**config.mk**
```make
export PLATFORM = ihp-sg13g2
export DESIGN_NAME = if_fetch_unit
export DESIGN_NICKNAME = d
export VERILOG_FILES = /design/src/rtl/if_pkg.sv /design/src/rtl/if_skid_slot.sv /design/src/rtl/if_fetch_unit.sv
export SDC_FILE = /design/constraint.sdc
export NUM_CORES = 1
export LEC_CHECK = 0
export BUFFER_PORTS_ARGS = -buffer_cell sg13g2_buf_2
export CORE_UTILIZATION = 35
export DETAILED_ROUTE_END_ITERATION = 16
export PLACE_DENSITY = 0.62
export REMOVE_ABC_BUFFERS = 1
export SETUP_SLACK_MARGIN = 0.3
export SLEW_MARGIN = 30
export SYNTH_ARGS = -nofsm -noshare
export SYNTH_HDL_FRONTEND = slang
export SYNTH_HIERARCHICAL = 1
export SYNTH_SLANG_ARGS = --single-unit
```
**constraint.sdc**
```tcl
create_clock -name clk -period 3.1 [get_ports clk]
set_input_delay 0.155 -clock clk [delete_from_list [all_inputs] [get_ports clk]]
set_output_delay 0.155 -clock clk [all_outputs]
set_load 0.005 [all_outputs]
```
**src/rtl/if_pkg.sv**
```systemverilog
// Shared types and defaults for the instruction-fetch stage.
package if_pkg;

  typedef enum logic [1:0] {
    S_IDLE  = 2'd0,
    S_WAIT  = 2'd1,
    S_FULL  = 2'd2,
    S_DRAIN = 2'd3
  } state_t;

  localparam logic [31:0] DEF_RESET_PC = 32'h0000_3000;
  localparam logic [31:0] DEF_NOP_WORD = 32'h0000_0000;
  localparam logic [31:0] PC_INC       = 32'd4;

  typedef struct packed {
    logic [31:0] instr;
    logic [31:0] pc;
  } fetch_t;

  function automatic logic [31:0] align_pc(input logic [31:0] a);
    return {a[31:2], 2'b00};
  endfunction

endpackage

```
**src/rtl/if_skid_slot.sv**
```systemverilog
// One-entry {instr, pc, valid} holding register used while IF/ID is stalled.
module if_skid_slot
  import if_pkg::*;
(
  input  logic   clk,
  input  logic   reset,
  input  logic   load,
  input  logic   unload,
  input  logic   clear,
  input  fetch_t din,
  output fetch_t dout,
  output logic   valid
);

  always_ff @(posedge clk or posedge reset) begin
    if (reset) begin
      dout  <= '0;
      valid <= 1'b0;
    end else if (clear) begin
      valid <= 1'b0;
    end else if (load) begin
      dout  <= din;
      valid <= 1'b1;
    end else if (unload) begin
      valid <= 1'b0;
    end
  end

endmodule

```
**src/rtl/if_fetch_unit.sv**
```systemverilog
// Fetch stage: owns the PC, runs req/ack to instruction memory, presents
// {instr, pc, valid} to IF/ID with a skid slot for stalls and redirect draining.
module if_fetch_unit
  import if_pkg::*;
#(
  parameter logic [31:0] RESET_PC = DEF_RESET_PC,
  parameter logic [31:0] NOP_WORD = DEF_NOP_WORD
) (
  input  logic        clk,
  input  logic        reset,
  input  logic        stall,
  input  logic        redirect,
  input  logic [31:0] redirect_pc,
  output logic        imem_req,
  output logic [31:0] imem_addr,
  input  logic        imem_ack,
  input  logic [31:0] imem_rdata,
  output logic        if_valid,
  output logic [31:0] ir_out,
  output logic [31:0] pc_out
);

  state_t      state_q, state_d;
  logic [31:0] pc_q, pc_d;
  logic [31:0] drain_addr_q, drain_addr_d;
  fetch_t      out_q, out_d;
  logic        vld_q, vld_d;

  logic   skid_load, skid_unload, skid_clear;
  fetch_t skid_dout;
  logic   skid_valid;
  logic   ack;
  logic   consumed;
  logic   out_free;

  assign imem_req  = (state_q == S_WAIT) || (state_q == S_DRAIN);
  // A draining request must keep its original address until it is acked.
  assign imem_addr = (state_q == S_DRAIN) ? drain_addr_q : pc_q;
  assign ack       = imem_req && imem_ack;
  assign consumed  = vld_q && !stall;
  assign out_free  = !vld_q || !stall;

  assign if_valid = vld_q;
  assign ir_out   = vld_q ? out_q.instr : NOP_WORD;
  assign pc_out   = out_q.pc;

  if_skid_slot u_skid (
    .clk    (clk),
    .reset  (reset),
    .load   (skid_load),
    .unload (skid_unload),
    .clear  (skid_clear),
    .din    ('{instr: imem_rdata, pc: pc_q}),
    .dout   (skid_dout),
    .valid  (skid_valid)
  );

  always_ff @(posedge clk or posedge reset) begin
    if (reset) begin
      state_q      <= S_IDLE;
      pc_q         <= RESET_PC;
      drain_addr_q <= '0;
      out_q        <= '{instr: NOP_WORD, pc: 32'h0};
      vld_q        <= 1'b0;
    end else begin
      state_q      <= state_d;
      pc_q         <= pc_d;
      drain_addr_q <= drain_addr_d;
      out_q        <= out_d;
      vld_q        <= vld_d;
    end
  end

  always_comb begin
    state_d      = state_q;
    pc_d         = pc_q;
    drain_addr_d = drain_addr_q;
    out_d        = out_q;
    vld_d        = vld_q;
    skid_load    = 1'b0;
    skid_unload  = 1'b0;
    skid_clear   = 1'b0;

    if (redirect) begin
      pc_d       = align_pc(redirect_pc);
      vld_d      = 1'b0;
      skid_clear = 1'b1;
      // An ack on this edge retires the outstanding request, so no drain is needed.
      if (imem_req && !ack) begin
        state_d = S_DRAIN;
        if (state_q == S_WAIT) drain_addr_d = pc_q;
      end else begin
        state_d = S_WAIT;
      end
    end else begin
      case (state_q)
        S_IDLE: state_d = S_WAIT;
        S_WAIT: begin
          if (ack) begin
            pc_d = pc_q + PC_INC;
            if (out_free) begin
              out_d = '{instr: imem_rdata, pc: pc_q};
              vld_d = 1'b1;
            end else begin
              skid_load = 1'b1;
              state_d   = S_FULL;
            end
          end else if (consumed) begin
            vld_d = 1'b0;
          end
        end
        S_FULL: begin
          if (!stall) begin
            out_d       = skid_dout;
            vld_d       = skid_valid;
            skid_unload = 1'b1;
            state_d     = S_WAIT;
          end
        end
        S_DRAIN: if (ack) state_d = S_WAIT;
        default: state_d = S_IDLE;
      endcase
    end
  end

endmodule

```
==> out/qor.yml, run 1 <==
insertion_delay_ns: 0.38
fin_util_pct: 43.7
crit_slowest_cell: "o21ai_1"
reg2reg_slack_ns: 1.06
routedWlPerCell_microns: 29.6
avgSynthCellArea_sq_um: 20.4
cts_sinks: 192
violations: "fanout limit"
fillers: 2733
coreArea_sq_mm: 0.0474
cp-start-kind: "primary input"
powerDensity_mw_per_mm2: 349
via_per_inst: 5.80
report.final.setup_viol: 0
ant_nets: 0
synth_top_area_cell: "dfrbpq_1"
worstSetupEndpointType: "flip-flop"
die_area_sq_mm: 0.0652
drv_fanout: 1
die_y_microns: 255
drt-metal2-wl_microns: 16300
max_stage_delay_ns: 0.56
row_count: 57
hold_end: "if_valid"
drv_cap: 0
cts_tree: "done"
grt_max_degree: 17
r2r_cells: 7
wl_microns: 32900
cp.required_ns: 3.36
skew_ns: 0.0138
yosysWarnings: 4
start_util_pct: 35.9
synth_xor_area_share_pct: 2.48
p_leak_nw: 1830
synth_top_area_share_pct: 55.3
critical_path.cell_chain: "dlygate4sd3_1 > buf_2 > nand3b_1 > buf_1 > a21oi_1 > o21ai_1 > buf_2 > buf_1 > mux2_1"
synth.most_common_cell: "dfrbpq_1"
port_buffers: 162
grt_pass1_wl_microns: 49700
root_buffer: "buf_8"
clock.fmax_ghz: 0.477
rsz0062_at_grt: "no"
htree_levels: 5
drt-initial-drc-count: 219
synthFlopType: "dfrbpq_1"
antenna_found_initial: 0
hold_depth: 3
fp.dieW_microns: 255
synth-seq-cells: 192
r2r-start: "state_q[1]"
status: "finished, violations left"
netlist_area_sq_mm: 0.0170
finalCriticalPeriod_ns: 2.09
final.setup.tns_ns: 0
final-hold-violation-count: 0
grt_pass1_vias: 7041
relSlewSlack_pct: 72.3
num_io_pins: 167
taps: 0
critical_path_class: "in2reg"
wl_metal3_microns: 16400
report.final.slew_viol_count: 0
dp_hpwl_microns: 24900
first_pass_iters: 4
cp_num_buf_inv: 5
r2r-end: "out_q[56]"
drc_errors: 0
vias: 6430
cts_buffers: 49
crit_path_max_fanout: 8
arrival_ns: 2.35
netlist_top_cells_area: "dfrbpq_1 55%, mux2_1 19%, o21ai_1 3.8%, buf_1 3.6%, nand2_1 3.3%"
fin_crit_sh_pct: 67.6
hp-class: "in2reg"
place_congestion: 0.512
finalNetCount: 1180
diodes: 0
min_from: "stall"
grt_use_total_pct: 6.63
area_delta_synth_final_pct: 21.9
drive_above_1_share_pct: 19.4
syn-instance-count: 833
tightestPinTransition_ns: 0.694
synth_top_cells_by_count: "192 x dfrbpq_1, 180 x mux2_1, 84 x buf_1"
metal4WireLength_microns: 187
cts.clk_slew.worst_paths_ns: 0.03
synth_compound_area_share_pct: 5.91
ir_worst_vdd_uv: 3080
synth_comb_area_leader: "multiplexers"
yosysSeqAreaShare_pct: 55.3
cts_buffer_depth: 3
synth_mux_area_share_pct: 19.2
yosysUniqueCellTypes: 30
overflow: 0
synth-simple-area-share_pct: 10.3
crit_family: "buffers and inverters"
-- flip-flops by register name (all words and copies together), names as in the netlist --
| signal | count |
|---|---|
| out_q | 32 |
| if_valid | 1 |
| u_skid/dout | 64 |
| pc_q | 30 |
| drain_addr_q | 30 |
| state_q | 2 |
| u_skid/valid | 1 |
| pc_out | 32 |
-- what timing repair did --
action / in CTS / in global routing
hold endpoints to repair: 62 / 2
hold buffers: 62 / 2
setup buffers: 0 / 0
resized for setup: 0 / 0
-- tightest hold or removal path, delay by kind of cell --
| kind | cells | cell delay, ns |
|---|---|---|
| AOI/OAI and AO/OA | 1 | 0.08 |
| and+or+nand+nor | 1 | 0.05 |
| buffers and inverters | 1 | 0.08 |
-- report_power, final --
| part | switching, mW | internal, mW |
|---|---|---|
| sequential | 0.180 | 3.97 |
| combinational | 0.313 | 0.467 |
| clock | 0.760 | 1.53 |
-- logic make-up (layout without fill, tap and decap cells) --
| family | after synthesis | in the layout |
|---|---|---|
| simple gates | 203 | 203 |
| flops | 192 | 192 |
| mux | 180 | 180 |
| buf+inv | 118 | 391 |
| compound gates | 110 | 110 |
| xor+xnor | 29 | 29 |
| other cells | 1 | 4 |
-- final cells by class --
class / count / area (sq um) / area share (%)
Multi-Input combinational cell: 522 / 6440 / 31.1
Clock buffer: 49 / 1500 / 7.26
Inverter: 12 / 65.3 / 0.315
Timing Repair Buffer: 330 / 3270 / 15.8
Tie cell: 4 / 29.0 / 0.140
Sequential cell: 192 / 9410 / 45.4
-- worst max-delay path by stage --
| stage | start | end | slack [ns] | depth (start not counted) |
|---|---|---|---|---|
| 3_5_place_dp | imem_ack | out_q[43] | 0.94 | 8 |
| 2_1_floorplan | state_q[0] | out_q[32] | -1.39 | 4 |
| 5_1_grt | imem_ack | out_q[33] | 0.78 | 9 |
| 3_3_place_gp | imem_ack | out_q[33] | 0.95 | 8 |
| 4_1_cts | state_q[1] | out_q[56] | 0.98 | 7 |
| 6_report | imem_ack | out_q[56] | 1.01 | 9 |
-- through the flow --
step / hold WS [ns] / power, mW / instances / worst slack, ns / instance area (sq um)
2_1_floorplan: 0.208 / 4.60 / 730 / -1.39 / 15900
3_3_place_gp: 0.272 / 4.91 / 996 / 0.952 / 18200
3_5_place_dp: 0.277 / 4.92 / 996 / 0.944 / 18200
4_1_cts: 0.00359 / 7.28 / 1107 / 0.985 / 20700
5_1_grt: 0.0124 / 7.50 / 1109 / 0.783 / 20700
6_report: 0.0515 / 7.22 / 1109 / 1.01 / 20700
-- layer usage --
| layer | share of wire [%] | track usage (%) |
|---|---|---|
| Metal2 | 50 | 14.8 |
| Metal5 | 0 | 0 |
| Metal3 | 50 | 12.0 |
| Metal4 | 0.57 | 0 |
-- layout by cell type (no fill, tap or decap) --
master | Yosys | final
xor2_1 | 14 | 14
nand2_1 | 77 | 77
mux2_1 | 180 | 180
nor3_1 | 7 | 7
nand3b_1 | 4 | 4
a221oi_1 | 1 | 1
dfrbpq_1 | 192 | 192
buf_1 | 84 | 102
buf_16 | 6 | 16
or4_1 | 1 | 1
buf_8 | 3 | 33
dlygate4sd3_1 | 0 | 64
and3_1 | 1 | 1
o21ai_1 | 71 | 71
nor4_2 | 1 | 1
buf_2 | 11 | 164
and2_1 | 60 | 60
nand2b_1 | 3 | 3
tielo | 1 | 4
or2_1 | 1 | 1
nor2_1 | 16 | 16
nor4_1 | 8 | 8
xnor2_1 | 15 | 15
nand4_1 | 11 | 11
a21oi_1 | 37 | 37
nor2b_1 | 4 | 4
nand3_1 | 8 | 8
inv_1 | 12 | 12
nor2b_2 | 1 | 1
a22oi_1 | 1 | 1
Note: power is estimated with default switching activity, not from simulation.
==> run 2: changes to the inputs <==
clock period = 2 ns   (was 3.1 ns; I/O delays follow)
==> run 2 against run 1 <==
Effect of this change:
- the flow still finishes with violations (fanout limit)
- clock-buffer cell count stayed put
- critical path type unchanged
- global-route usage is 0.16 points higher
- non-clock buffer count is 20 higher
- largest cell class unchanged
- sequential power is 55% higher
- hold slack better by 0.071 ns
==> out/qor.yml, run 2 (same netlist as run 1, synthesis figures left out) <==
cts.clk_slew.worst_paths_ns: 0.03  # about the same
first_pass_iters: 4  # unchanged
report.final.setup_viol: 0  # unchanged
critical_path.cell_chain: "dlygate4sd3_1 > buf_2 > nand3b_1 > buf_2 > or4_1 > buf_1 > nor4_1 > xnor2_1 > o21ai_1"  # was dlygate4sd3_1 > buf_2 > nand3b_1 > buf_1 > a21oi_1 > o21ai_1 > buf_2 > buf_1 > mux2_1
via_per_inst: 5.82  # was 5.80
powerDensity_mw_per_mm2: 533  # was 349 mW/mm^2
htree_levels: 5  # unchanged
grt_pass1_wl_microns: 51100  # was 49700 microns
antenna_found_initial: 0  # unchanged
grt_max_degree: 17  # unchanged
tightestPinTransition_ns: 0.554  # was 0.694 ns
clock.fmax_ghz: 0.645
crit_path_max_fanout: 8  # unchanged
cts_tree: "done"  # unchanged
report.final.slew_viol_count: 0  # unchanged
placed_area_sq_mm: 0.0183  # was 0.0182 sq mm
cts_buffer_depth: 3  # unchanged
fin_crit_sh_pct: 77.5
fp.dieW_microns: 255  # unchanged
crit_slowest_cell: "dlygate4sd3_1"  # was o21ai_1
die_y_microns: 255  # unchanged
critical_path_class: "in2reg"  # unchanged
diodes: 0  # unchanged
rsz0062_at_grt: "yes"  # was no
max_stage_delay_ns: 0.38  # was 0.56 ns
grt_use_total_pct: 6.80  # was 6.63%
insertion_delay_ns: 0.38  # about the same
status: "finished, violations left"  # unchanged
dp_hpwl_microns: 25300  # was 24900 microns
port_buffers: 162  # unchanged
row_count: 57  # unchanged
overflow: 0  # unchanged
top_register: "u_skid/dout"  # unchanged
cp.required_ns: 2.25  # was 3.36 ns
root_buffer: "buf_8"  # unchanged
reg2reg_slack_ns: 0.48  # was 1.06 ns
finalNetCount: 1200  # was 1180
r2r_cells: 7  # unchanged
r2r-end: "pc_q[22]"  # was out_q[56]
finalCriticalPeriod_ns: 1.55
ant_nets: 0  # unchanged
violations: "fanout limit"  # unchanged
area_delta_synth_final_pct: 23.7  # was 21.9%
fillers: 2755  # was 2733
cp_num_buf_inv: 4  # was 5
largest_reg_flops: 64  # unchanged
drive_above_1_share_pct: 21.0  # was 19.4%
worstSetupEndpointType: "flip-flop"  # unchanged
cts_sinks: 192  # unchanged
cp-start-kind: "primary input"  # unchanged
drt-initial-drc-count: 191  # was 219
skew_ns: 0.0125  # was 0.0138 ns
ir_worst_vdd_uv: 7650  # was 3080 uV
layout_commonest_cell: "dfrbpq_1"  # unchanged
drc_errors: 0  # unchanged
final_cell_mix: "192 x dfrbpq_1, 180 x mux2_1, 176 x buf_2"  # was 192 x dfrbpq_1, 180 x mux2_1, 164 x buf_2
crit_family: "buffers and inverters"  # unchanged
wl_microns: 33600  # was 32900 microns
drv_fanout: 1  # unchanged
hp-class: "in2async"  # was in2reg
vias: 6567  # was 6430
coreArea_sq_mm: 0.0474  # unchanged
cts_buffers: 49  # unchanged
final_area_sq_mm: 0.0210  # was 0.0207 sq mm
drv_cap: 0  # unchanged
p_leak_nw: 1810  # was 1830 nW
die_area_sq_mm: 0.0652  # unchanged
routedWlPerCell_microns: 29.8  # was 29.6 microns
relSlewSlack_pct: 77.9  # was 72.3%
arrival_ns: 1.80  # was 2.35 ns
r2r-start: "state_q[1]"  # unchanged
taps: 0  # unchanged
grt_pass1_vias: 7191  # was 7041
start_util_pct: 35.9  # unchanged
cpMostUsedCell: "buf_2"
num_io_pins: 167  # unchanged
place_congestion: 0.513  # was 0.512
final-hold-violation-count: 0  # unchanged
fin_hold_ws_ns: 0.122  # was 0.0515 ns
[run 2: changes by cell type in the layout (fill, tap and decap cells not counted), moves of 2 or more]
| cell | before | now |
|---|---|---|
| dlygate4sd3_1 | 64 | 66 |
| buf_2 | 164 | 176 |
| buf_4 | 0 | 2 |
| buf_8 | 33 | 38 |
[run 2: final cells by class]
cell class / count / area (sq um) / area share (%)
Clock buffer: 49 / 1500 / 7.16
Sequential cell: 192 / 9410 / 44.7
Tie cell: 4 / 29.0 / 0.138
Timing Repair Buffer: 350 / 3550 / 16.9
Multi-Input combinational cell: 522 / 6460 / 30.7
Inverter: 12 / 65.3 / 0.311
[run 2: per-layer routing]
metal   vias up  routed length [microns]  global-route usage [%]  share of wire (%)
Metal1     3554                        -                       -                  -
Metal2     2960                    17100                    15.7                 51
Metal3       53                    16300                    11.8                 48
Metal4        0                      282                       0               0.84
Metal5        -                        0                       0                  0
[run 2: repair_timing]
item | 4_1_cts | 5_1_grt
resized for setup | 2 | 6
pin swaps | 0 | 4
hold buffers | 66 | 0
setup buffers | 0 | 8
endpoints found under the hold margin | 84 | 0
endpoints found under the setup margin | 22 | 35
[run 2: per-stage QoR]
stage | util [%] | setup WS [ns] | TNS, ns | cells | total power, mW
3_5_place_dp | 38.6 | 0.303 | 0 | 1006 | 7.64
4_1_cts | 44.1 | 0.302 | 0 | 1121 | 11.3
2_1_floorplan | - | -2.49 | -234.68 | 730 | 7.13
5_1_grt | 44.4 | 0.277 | 0 | 1129 | 11.6
6_report | 44.4 | 0.451 | 0 | 1129 | 11.2
3_3_place_gp | 38.6 | 0.334 | 0 | 1006 | 7.61
[run 2: how the worst max path moves through the flow]
stage / startpoint / endpoint / slack (ns) / cells past startpoint
3_3_place_gp: pc_q[5] / pc_q[29] / 0.33 / 6
3_5_place_dp: pc_q[5] / pc_q[29] / 0.30 / 6
5_1_grt: state_q[1] / pc_out[17] / 0.28 / 6
2_1_floorplan: state_q[0] / out_q[32] / -2.49 / 4
4_1_cts: state_q[0] / imem_addr[2] / 0.30 / 5
6_report: imem_ack / pc_q[22] / 0.45 / 9
[run 2: power breakdown]
group	internal (mW)	switching, mW
clock	2.37	1.17
combinational	0.743	0.498
sequential	6.15	0.274
total	9.26	1.95
==> run 3: changes to the inputs <==
ABC_AREA = 1   (was unset)
PLACE_DENSITY = 0.61   (was 0.62)
clock period = 1.45 ns   (was 2 ns; I/O delays follow)
==> run 3 against run 2 <==
Effect of this change:
- the run ends with fanout limit, setup timing unresolved
- utilization up 9.3 points
- wire length up 25%
- critical endpoint is now pc_q[31]
- first-iteration DRC count rose to 2.5 times the previous value
==> out/qor.yml, run 3 <==
cts_tree: "done"  # unchanged
wl_metal3_microns: 18600  # was 16300 microns
cpMostUsedCell: "nor3_2"  # was buf_2
synth_top_area_cell: "dfrbpq_1"  # unchanged
p_leak_nw: 1670  # was 1810 nW
powerDensity_mw_per_mm2: 919  # was 533 mW/mm^2
drive_above_1_share_pct: 35.7  # was 21.0%
final-hold-violation-count: 0  # unchanged
r2r_cells: 18  # was 7
fp.dieW_microns: 259  # was 255 microns
report.final.slew_viol_count: 0  # unchanged
place_congestion: 0.518  # was 0.513
grt_use_total_pct: 8.06  # was 6.80%
cts_buffer_depth: 3  # unchanged
vias: 9147  # was 6567
drv_cap: 0  # unchanged
cp-endpoint: "pc_q[31]"  # was pc_q[22]
finalNetCount: 1708  # was 1200
fin_util_pct: 53.7  # was 44.4%
start_util_pct: 35.7  # was 35.9%
cts.clk_slew.worst_paths_ns: 0.03  # about the same
num_io_pins: 167  # unchanged
root_buffer: "buf_8"  # unchanged
port_buffers: 162  # unchanged
max_stage_delay_ns: 0.19  # was 0.38 ns
crit_start: "pc_q[3]"  # was imem_ack
routedWlPerCell_microns: 25.7  # was 29.8 microns
relSlewSlack_pct: 89.6  # was 77.9%
synthFlopType: "dfrbpq_1"  # unchanged
cts_buffers: 49  # unchanged
final_cell_mix: "223 x nand2_1, 197 x buf_2, 186 x dfrbpq_1"  # was 192 x dfrbpq_1, 180 x mux2_1, 176 x buf_2
row_count: 58  # was 57
report.final.setup_viol: 15  # was 0
synth_top_cells_by_count: "269 x nand2_1, 192 x dfrbpq_1, 144 x nor2_1"  # was 192 x dfrbpq_1, 180 x mux2_1, 84 x buf_1
grt_pass1_wl_microns: 62900  # was 51100 microns
final.setup.tns_ns: -6.69  # was 0 ns
violations: "fanout limit, setup timing"  # was fanout limit
antenna_found_initial: 0  # unchanged
yosysSeqAreaShare_pct: 53.8  # was 55.3%
coreArea_sq_mm: 0.0489  # was 0.0474 sq mm
first_pass_iters: 5  # was 4
place_ws_ns: -0.650  # was 0.303 ns
top_register: "u_skid/dout"  # unchanged
grt_max_degree: 17  # unchanged
drt-initial-drc-count: 481  # was 191
dp_hpwl_microns: 30300  # was 25300 microns
top_layer_used: "Metal4"  # unchanged
arrival_ns: 2.37  # was 1.80 ns
r2r-start: "pc_q[3]"  # was state_q[1]
netlist_top_cells_area: "dfrbpq_1 54%, nand2_1 11%, a21oi_1 7.0%, nor2_1 6.0%, nand3_1 5.7%"  # was dfrbpq_1 55%, mux2_1 19%, o21ai_1 3.8%, buf_1 3.6%, nand2_1 3.3%
hp-class: "in2reg"  # was in2async
synth.most_common_cell: "nand2_1"  # was dfrbpq_1
drc_errors: 0  # unchanged
ir_worst_vdd_uv: 20500  # was 7650 uV
tightestPinTransition_ns: 0.260  # was 0.554 ns
taps: 0  # unchanged
die_y_microns: 259  # was 255 microns
drt-metal2-wl_microns: 22700  # was 17100 microns
via_per_inst: 5.59  # was 5.82
synth-seq-cells: 192  # unchanged
cp.required_ns: 1.70  # was 2.25 ns
metal4WireLength_microns: 800  # was 282 microns
skew_ns: 0.0168  # was 0.0125 ns
overflow: 0  # unchanged
fin_crit_sh_pct: 146
reg2reg_slack_ns: -0.67  # was 0.48 ns
worstSetupEndpointType: "flip-flop"  # unchanged
clock.fmax_ghz: 0.472
r2r-end: "pc_q[31]"  # was pc_q[22]
netlist_area_sq_mm: 0.0175  # was 0.0170 sq mm
insertion_delay_ns: 0.38  # about the same
crit_slowest_cell: "dfrbpq_2"  # was dlygate4sd3_1
synth_top_area_share_pct: 53.8  # was 55.3%
rsz0062_at_grt: "yes"  # unchanged
htree_levels: 5  # unchanged
cp-start-kind: "flip-flop"  # was primary input
ant_nets: 0  # unchanged
die_area_sq_mm: 0.0668  # was 0.0652 sq mm
wl_microns: 42100  # was 33600 microns
critical_path.cell_chain: "nand2_2 > nor3_2 > nand4_1 > nor3_2 > nand4_1 > buf_2 > nor3_2 > nand4_1 > buf_2 > nor3_2 > nand4_1 > buf_4 > nor3_2 > nand3_1 > nand2_1 > nand3_1 > nand2_1 > nand2_2"  # was dlygate4sd3_1 > buf_2 > nand3b_1 > buf_2 > or4_1 > buf_1 > nor4_1 > xnor2_1 > o21ai_1
yosysWarnings: 4  # unchanged
avgSynthCellArea_sq_um: 14.6  # was 20.4 sq um
finalCriticalPeriod_ns: 2.12
layout_commonest_cell: "nand2_1"  # was dfrbpq_1
diodes: 0  # unchanged
critical_path_class: "reg2reg"  # was in2reg
status: "finished, violations left"  # unchanged
largest_reg_flops: 64  # unchanged
drv_fanout: 1  # unchanged
setup_slack_ns: -0.667  # was 0.451 ns
crit_path_max_fanout: 6  # was 8
area_delta_synth_final_pct: 50.3  # was 23.7%
syn-instance-count: 1196  # was 833
grt_pass1_vias: 9361  # was 7191
yosysUniqueCellTypes: 23  # was 30
cts_sinks: 192  # unchanged
## run 3: cell type report
| type | instances | area [sq um] |
|---|---|---|
| Clock buffer | 49 | 1500 |
| Multi-Input combinational cell | 798 | 7450 |
| Tie cell | 4 | 29.0 |
| Fill cell | 2648 | 22700 |
| Timing Repair Buffer | 502 | 7330 |
| Sequential cell | 192 | 9420 |
| Inverter | 92 | 550 |
## run 3: repair_timing
item                       in CTS  in global routing
setup endpoints to repair     217                234
resized for setup             264                208
setup buffers                  50                 19
pin swaps                      32                 29
hold endpoints to repair       97                  0
hold buffers                   64                  0
## run 3: worst max-delay path: cells and delay by family, from the launching register on
family / cells / cell delay (ns)
and+or+nand+nor: 15 / 1.46
buffers and inverters: 3 / 0.32
DFF: 1 / 0.19
## run 3: kinds of logic after synthesis
kind of cell | share of synthesized area, %
buffers and inverters | 8.51
other | 0.0415
AO/OA/AOI/OAI | 12.0
flip-flops | 53.8
AND/OR/NAND/NOR | 25.7
## run 3: power breakdown
group | switching (mW) | internal, mW
combinational | 3.70 | 4.67
sequential | 0.856 | 9.97
clock | 1.66 | 3.28
total | 6.22 | 17.9
## run 3: how the worst min path moves through the flow
stage / from / endpoint / slack [ns] / cells past startpoint
after floorplan: redirect / pc_q[2] / 0.18 / 2
after global placement: imem_rdata[2] / u_skid/dout[34] / 0.26 / 3
final: redirect / pc_q[10] / 0.12 / 4
after detailed placement: redirect_pc[2] / pc_q[2] / 0.27 / 3
after global routing: redirect / pc_q[10] / 0.13 / 4
after CTS: redirect / pc_q[10] / 0.14 / 4
## run 3: through the flow
stage	instance area (sq um)	hold slack, ns	total power, mW	instances
detailed placement	19800	0.269	15.8	1455
global placement	19800	0.257	15.7	1455
finish	26300	0.121	24.1	1637
floorplan	16500	0.177	13.4	1086
CTS	24600	0.137	22.9	1618
global route	26300	0.132	25.3	1637
## run 3: metal layers
metal | global-route usage (%) | up-vias
Metal5 | 0 | -
Metal4 | 0.129 | 0
Metal3 | 13.4 | 149
Metal2 | 19.3 | 4102
Metal1 | - | 4896
